===== src/rtl/sd_fifo_rd_arb.sv =====
// sd_fifo_rd_arb: read-port arbiter for one memory shared by several FIFO tail controllers.
// Picks at most one tail per cycle (round-robin with a bounded burst length), muxes that
// tail's read pointer and mem_re onto the memory read port, and tags the data returning
// one cycle later with its owning channel.
//
// Ports:
//   clk           clock, state updates on posedge
//   reset         asynchronous active-high reset
//   t_usage       per-tail usage, channel i at [i*(asz+1) +: asz+1]; nonzero = request
//   t_rdptr       per-tail read pointer, channel i at [i*asz +: asz]
//   t_mem_re      per-tail memory read enable (may depend on t_enable)
//   t_enable      per-tail grant, one-hot or zero
//   mem_re        memory read enable
//   mem_addr      memory read address (0 when nothing is granted)
//   rd_owner      channel owning the read data on the memory output this cycle
//   rd_owner_vld  rd_owner is valid
//   err           sticky: a tail asserted mem_re without holding the grant
module sd_fifo_rd_arb #(
  parameter int unsigned channels  = 4,
  parameter int unsigned asz       = 8,
  parameter int unsigned max_burst = 4,
  parameter int unsigned csz       = $clog2(channels)
) (
  input  logic                          clk,
  input  logic                          reset,
  input  logic [channels*(asz+1)-1:0]   t_usage,
  input  logic [channels*asz-1:0]       t_rdptr,
  input  logic [channels-1:0]           t_mem_re,
  output logic [channels-1:0]           t_enable,
  output logic                          mem_re,
  output logic [asz-1:0]                mem_addr,
  output logic [csz-1:0]                rd_owner,
  output logic                          rd_owner_vld,
  output logic                          err
);

  localparam int unsigned BW = $clog2(max_burst) + 1;
  localparam logic [BW-1:0] MaxBurst = BW'(max_burst);

  // Increment a channel index, wrapping at channels (which need not be a power of 2).
  function automatic logic [csz-1:0] wrap_inc(input logic [csz-1:0] idx);
    if (32'(idx) + 32'd1 >= channels) return '0;
    else return idx + csz'(1);
  endfunction

  logic [csz-1:0] owner_q, owner_d;
  logic           own_vld_q, own_vld_d;
  logic [BW-1:0]  burst_q, burst_d;
  logic [csz-1:0] prio_q, prio_d;
  logic [csz-1:0] rd_owner_q;
  logic           rd_owner_vld_q;
  logic           err_q;

  logic [channels-1:0] req;
  logic                keep;
  logic [csz-1:0]      scan_start;
  logic                grant_vld;
  logic [csz-1:0]      grant;

  always_comb begin
    req = '0;
    for (int unsigned i = 0; i < channels; i++) begin
      req[i] = |t_usage[i*(asz+1) +: (asz+1)];
    end
  end

  assign keep = own_vld_q & req[owner_q] & (burst_q < MaxBurst);

  // When the keep rule fails for a live owner, the fresh scan on that same cycle already
  // starts just past the owner, so a finished burst hands over with no idle cycle.
  assign scan_start = own_vld_q ? wrap_inc(owner_q) : prio_q;

  // Grant is a function of registered state and t_usage only, so tails may derive
  // t_mem_re from t_enable without forming a loop. Reset forces no grant.
  always_comb begin
    int unsigned idx;
    idx       = 0;
    grant_vld = 1'b0;
    grant     = '0;
    if (!reset) begin
      if (keep) begin
        grant_vld = 1'b1;
        grant     = owner_q;
      end else begin
        for (int unsigned k = 0; k < channels; k++) begin
          idx = 32'(scan_start) + k;
          if (idx >= channels) idx = idx - channels;
          if (!grant_vld && req[csz'(idx)]) begin
            grant_vld = 1'b1;
            grant     = csz'(idx);
          end
        end
      end
    end
  end

  always_comb begin
    t_enable = '0;
    mem_addr = '0;
    for (int unsigned i = 0; i < channels; i++) begin
      if (grant_vld && (grant == csz'(i))) begin
        t_enable[i] = 1'b1;
        mem_addr    = t_rdptr[i*asz +: asz];
      end
    end
  end

  assign mem_re = |(t_mem_re & t_enable);

  always_comb begin
    owner_d   = owner_q;
    own_vld_d = own_vld_q;
    burst_d   = burst_q;
    prio_d    = prio_q;
    // Burst exhausted or owner's request dropped: rotate priority past the owner.
    if (own_vld_q && !keep) prio_d = wrap_inc(owner_q);
    if (grant_vld) begin
      if (t_mem_re[grant]) begin
        owner_d   = grant;
        own_vld_d = 1'b1;
        // keep implies burst_q < max_burst, so the increment cannot overflow.
        burst_d   = keep ? burst_q + BW'(1) : BW'(1);
      end else begin
        // Tail stalled: release the port and let the next channel go first.
        own_vld_d = 1'b0;
        burst_d   = '0;
        prio_d    = wrap_inc(grant);
      end
    end else begin
      own_vld_d = 1'b0;
      burst_d   = '0;
    end
  end

  always_ff @(posedge clk or posedge reset) begin
    if (reset) begin
      owner_q        <= '0;
      own_vld_q      <= 1'b0;
      burst_q        <= '0;
      prio_q         <= '0;
      rd_owner_q     <= '0;
      rd_owner_vld_q <= 1'b0;
      err_q          <= 1'b0;
    end else begin
      owner_q        <= owner_d;
      own_vld_q      <= own_vld_d;
      burst_q        <= burst_d;
      prio_q         <= prio_d;
      rd_owner_vld_q <= mem_re;
      if (mem_re) rd_owner_q <= grant;
      err_q          <= err_q | (|(t_mem_re & ~t_enable));
    end
  end

  assign rd_owner     = rd_owner_q;
  assign rd_owner_vld = rd_owner_vld_q;
  assign err          = err_q;

endmodule


===== config.mk =====
export PLATFORM = ihp-sg13g2
export DESIGN_NAME = sd_fifo_rd_arb
export DESIGN_NICKNAME = d
export VERILOG_FILES = /design/src/rtl/sd_fifo_rd_arb.sv
export SDC_FILE = /design/constraint.sdc
export NUM_CORES = 1
export LEC_CHECK = 0
export BUFFER_PORTS_ARGS = -buffer_cell sg13g2_buf_2
export CAP_MARGIN = 20
export CORE_UTILIZATION = 47
export CTS_BUF_LIST = sg13g2_buf_16
export DETAILED_ROUTE_END_ITERATION = 12
export HOLD_SLACK_MARGIN = 0.08
export PLACE_DENSITY = 0.87
export SLEW_MARGIN = 40
export SYNTH_ARGS = -nofsm -noshare
export SYNTH_HDL_FRONTEND = slang
export SYNTH_SLANG_ARGS = --single-unit

===== constraint.sdc =====
create_clock -name clk -period 2 [get_ports clk]
set_input_delay 0.2 -clock clk [delete_from_list [all_inputs] [get_ports clk]]
set_output_delay 0.2 -clock clk [all_outputs]
set_load 0.01 [all_outputs]

==> results of run 1 <==
==> layer usage <==
| layer | wire, um | part of all wire, % |
|---|---|---|
| Metal2 | 4680 | 54 |
| Metal3 | 3430 | 40 |
| Metal4 | 521 | 6.0 |
| Metal5 | 0 | 0 |
==> cell type report <==
cell class              instances  area [um2]  share of cell area, %
inverters                      15        83.5                   2.11
clock inverters                 1        5.44                  0.137
multi-input cells             171        1850                   46.7
repair buffers                166        1440                   36.3
flip-flops and latches          9         446                   11.3
clock buffers                   3         136                   3.44
==> power by group <==
group	switching, mW	internal [mW]	total (mW)
Sequential	0.0377	0.332	0.369
Combinational	0.990	1.06	2.05
Clock	0.0635	0.219	0.283
==> cell usage after synthesis (all sizes together), types with 4 or more instances <==
library cell and number:
a21o 13, a21oi 15, and2 6, and3 5
buf 10, dfrbpq 9, inv 15, mux2 16
nand2 21, nand2b 7, nand3 22, nand4 6
nor2 13, nor3 7, nor4 4, o21ai 15
or2 9
==> state kept, by name (all words and copies together), names as in the netlist <==
name,flops
own_vld_q,1
err,1
rd_owner,1
owner_q,1
burst_q,3
prio_q,2
==> worst max-delay path, cell delays in order, from the launching register on <==
cell and delay, ns:
dfrbpq_2 0.19, xnor2_1 0.12, buf_2 0.10, a21o_1 0.12, buf_1 0.10, a21oi_1 0.09, o21ai_1 0.09, mux2_1 0.13
o21ai_1 0.18, buf_4 0.18, mux2_1 0.17, a21oi_1 0.09, a21o_1 0.09, buf_2 0.08
==> through the flow <==
step | TNS (ns) | util (%)
after floorplan | 0 | -
after global placement | -0.00778 | 69.1
after detailed placement | -0.0543 | 69.1
after CTS | 0 | 77.8
after global routing | -2.08 | 80.8
final | -0.389 | 80.8
==> cell usage in the layout, fill, tap and decap left out, types with 6 or more instances in the layout <==
cell,instances
buf_1,63
nor2_1,12
o21ai_1,15
or2_1,9
nand3_1,22
inv_1,15
mux2_1,14
buf_2,98
nand2b_1,7
and2_1,6
nor3_1,6
nand2_1,20
a21o_1,13
dfrbpq_1,6
nand4_1,6
a21oi_1,10
==> logic make-up (layout without fill, tap and decap cells) <==
logic type      count (synthesis)  in the layout  share of synthesized area, %
flops                           9              9                          17.9
mux                            16             16                          11.9
buf+inv                        25            185                          8.49
simple gates                  102            102                          38.2
compound gates                 49             49                          21.1
xor+xnor                        4              4                          2.36
==> worst min path at each step <==
stage | from | to | cells after the start
3_5_place_dp | burst_q[1] | burst_q[2] | 1
2_1_floorplan | burst_q[1] | burst_q[2] | 1
5_1_grt | reset | prio_q[1] | 2
6_report | reset | prio_q[1] | 2
3_3_place_gp | burst_q[1] | burst_q[2] | 1
4_1_cts | reset | prio_q[1] | 2
==> repair_timing <==
action | 4_1_cts | 5_1_grt
endpoints found under the hold margin | 0 | 0
setup endpoints to repair | 7 | 17
pin swaps | 5 | 13
gates resized for setup | 5 | 20
setup buffers | 38 | 11
gates cloned | 0 | 0
==> results.toml, run 1 <==
[run_status]
status = "finished, violations left"
violations = "setup timing"

[timing]
hold_viol_final = 0
setup_viol = 10
tightest_slew_ns = 0.229
drv_fanout = 0
drv_slew = 0
slew_headroom_pct = 90.9
timing.fmax_mhz = 487
holdWs_ns = 0.283
clock-skew-final_ns = 0.000701
setup_ws_ns = -0.0540
finalCritPeriodShare_pct = 103
finalCriticalPeriod_ns = 2.05
rsz0062_at_grt = "yes"

[critical_path]
reg2reg_slack_ns = -0.01
setup.worst_path.end = "mem_addr[2]"
setup.worst_path.start = "rd_owner[0]"
criticalPathCategory = "reg -> out"
rr_worst_depth = 21
rr_endpoint = "prio_q[1]"
cp_max_fo = 8
start_kind = "flop"
worstPathRequired_ns = 1.80
r2r_start = "rd_owner[0]"
endpoint_kind = "output port"
cp_data_arrival_time_ns = 1.85

[clock_tree]
htree_levels = 1
cts_tree = "done"
hold_buffers = 0
cts-root-buf = "buf_16"
clk_latency_ns = 0.12
clk_pin_slew_worst_paths_ns = 0.02
max-clock-path-buffers = 2
cts_buffers = 3
numClockSinks = 9

[floorplan]
die_h_um = 107
core_area_um2 = 4900
taps = 0
chipWidth_um = 107
start_util_pct = 50.2
fp-row-count = 18
dieArea_um2 = 11500
ios = 91

[final_layout]
stdcell_area_um2 = 3960
drive_gt1_share_pct = 33.7
n_fill_cell = 207
syn2layout_area_growth_pct = 61.0
nNetsFinal = 440
diodes = 0
fin_cells = 365

[route]
routed_wl_mm = 8.63
route.detailed.drc = 0
viasPerCell = 5.78
vias = 2108
first_pass_iters = 4
ant_nets = 0
post_drt_wl_per_cell_um = 23.6
drt_iter0_markers = 133

[place]
place_congestion = 0.609
place_area_um2 = 3380
dp_cells = 317
port-buffer-count = 90
hpwl_mm = 6.33
place_ws_ns = -0.0196

[global_route]
antenna_found_initial = 0
grt-ovfl-total = 0
metal2_usage_pct = 26.6
globalRoutemetal3Util_pct = 14.0
first_global_vias = 2054
grt_use_metal4_pct = 0.426
grt-busiest-layer = "Metal2"
grt_pass1_wl_mm = 12.7
grt_usage_pct = 9.84
grt_max_degree = 9

[flow_run]
cap_violations = 0

[synthesis]
synth_ff_type = "dfrbpq_1"
synth_seq_cells = 9
netlist_area_um2 = 2460
syn_area_per_cell_um2 = 12.0
yosysWarnings = 1
synth_cells = 205
syn_nets = 279
yosys.area.top_type = "dfrbpq_1"
synthTopCellsByArea = "dfrbpq_1 18%, mux2_1 11%, nand3_1 8.1%"
yosysTopAreaCellShare_pct = 17.9
ys_types = 31
ys_seq_area_share_pct = 17.9

[power]
ir_worst_vdd_mv = 11.0
leakagePower_nw = 91.9
p_per_area_nw_per_um2 = 683
power_mw = 2.70

[hold_path]
min_path_type = "in -> reg"
Power figures use the tool's default switching activity.
==> inputs of run 2 (changes only) <==
clock period = 2.1 ns   (was 2 ns; I/O delays follow)
==> results.toml, run 2 (synthesized netlist as in run 1, its figures left out) <==
[clock_tree]
cts-root-buf = "buf_16"
cts_buffers = 3
htree_levels = 1
numClockSinks = 9
cts_tree = "done"
clk_pin_slew_worst_paths_ns = 0.02
clk_latency_ns = 0.12
max-clock-path-buffers = 2

[final_layout]
top_register = "burst_q"
top_regs = "burst_q x3, prio_q x2"
post-route-util_pct = 76.3
stdcell_area_um2 = 3740
n_fill_cell = 233
largest_reg_flops = 3
layout_commonest_cell = "buf_2"
drive_gt1_share_pct = 34.8
nNetsFinal = 405
final_cell_mix = "93 x buf_2, 31 x buf_1, 22 x nand3_1"
syn2layout_area_growth_pct = 52.1
diodes = 0

[global_route]
antenna_found_initial = 0
grt_pass1_wl_mm = 11.1
grt-ovfl-total = 0
grt_usage_pct = 8.62
grt_max_degree = 9
first_global_vias = 1787

[timing]
drv_slew = 0
setup_viol = 5
drv_fanout = 0
tightest_slew_ns = 0.219
timing.fmax_mhz = 472
clock-skew-final_ns = 0.00178
holdWs_ns = 0.302
setup_ws_ns = -0.0170
hold_viol_final = 0
finalCriticalPeriod_ns = 2.12
rsz0062_at_grt = "yes"
finalCritPeriodShare_pct = 101
slew_headroom_pct = 91.3

[critical_path]
rr_endpoint = "burst_q[2]"
setup.worst_path.end = "mem_addr[4]"
endpoint_kind = "output port"
setup.worst_path.start = "t_usage[3]"
rr_worst_depth = 13
cp_data_arrival_time_ns = 1.91
criticalPathCategory = "in -> out"
worstPathRequired_ns = 1.89
reg2reg_slack_ns = 0.17
start_kind = "input pin"
cp_max_fo = 8
r2r_start = "owner_q[1]"

[place]
place_area_um2 = 3370
place_congestion = 0.609
port-buffer-count = 90
hpwl_mm = 6.23

[power]
power_mw = 2.36
p_per_area_nw_per_um2 = 632
ir_worst_vdd_mv = 8.99
leakagePower_nw = 100

[run_status]
violations = "setup timing"
status = "finished, violations left"

[route]
drt_iter0_markers = 119
first_pass_iters = 4
routed_wl_mm = 7.76
vias = 1907
viasPerCell = 5.78
route.detailed.drc = 0
ant_nets = 0
post_drt_wl_per_cell_um = 23.5

[floorplan]
die_h_um = 107
core_area_um2 = 4900
chipWidth_um = 107
taps = 0
fp-row-count = 18
dieArea_um2 = 11500
start_util_pct = 50.2
ios = 91

[flow_run]
cap_violations = 0

[hold_path]
min_path_type = "reg -> reg"
run 2: cell type report:
type                    count  area, um2  share of cell area [%]
repair buffers            131       1220                    32.6
clock buffers               3        136                    3.64
inverters                  15       81.6                    2.18
multi-input cells         171       1860                    49.6
clock inverters             1       5.44                   0.146
flip-flops and latches      9        441                    11.8
run 2: per-stage QoR:
| stage | worst slack, ns | std cells | TNS (ns) |
|---|---|---|---|
| global route | -0.155 | 330 | -1.71 |
| finish | -0.0170 | 330 | -0.0472 |
| detailed placement | 0.0153 | 313 | 0 |
| floorplan | 0.273 | 205 | 0 |
| CTS | 0.0150 | 317 | 0 |
| global placement | 0.0814 | 313 | 0 |
run 2: timing repair:
item	in CTS	in global routing
hold buffers	0	0
setup buffers	0	13
setup endpoints to repair	0	17
gates resized for setup	0	16
run 2: routing by layer:
metal / vias to the layer above / wire length [um] / global-route usage, %
Metal5: - / 0 / 0
Metal4: 0 / 496 / 0
Metal3: 81 / 3180 / 13.1
Metal2: 843 / 4080 / 22.5
Metal1: 983 / - / -
run 2: worst min path at each step:
stage               start         end  slack [ns]  depth (start not counted)
3_3_place_gp   burst_q[1]  burst_q[2]        0.29                          1
4_1_cts        burst_q[1]  burst_q[2]        0.30                          1
2_1_floorplan  burst_q[1]  burst_q[2]        0.28                          1
5_1_grt        burst_q[1]  burst_q[2]        0.32                          1
6_report              err         err        0.30                          2
3_5_place_dp   burst_q[1]  burst_q[2]        0.28                          1
run 2: worst max-delay path, cell delays in order:
cell	delay [ns]
buf_16	0.06
nor4_2	0.17
nand3_1	0.22
buf_1	0.13
o21ai_1	0.09
o21ai_1	0.08
mux2_1	0.14
o21ai_1	0.20
buf_4	0.19
mux2_1	0.18
a21oi_2	0.06
a21o_1	0.09
buf_2	0.09
run 2: power breakdown:
group          total, mW  switching (mW)  internal [mW]
clock network      0.265          0.0564          0.209
registers          0.341          0.0300          0.311
logic               1.76           0.862          0.896
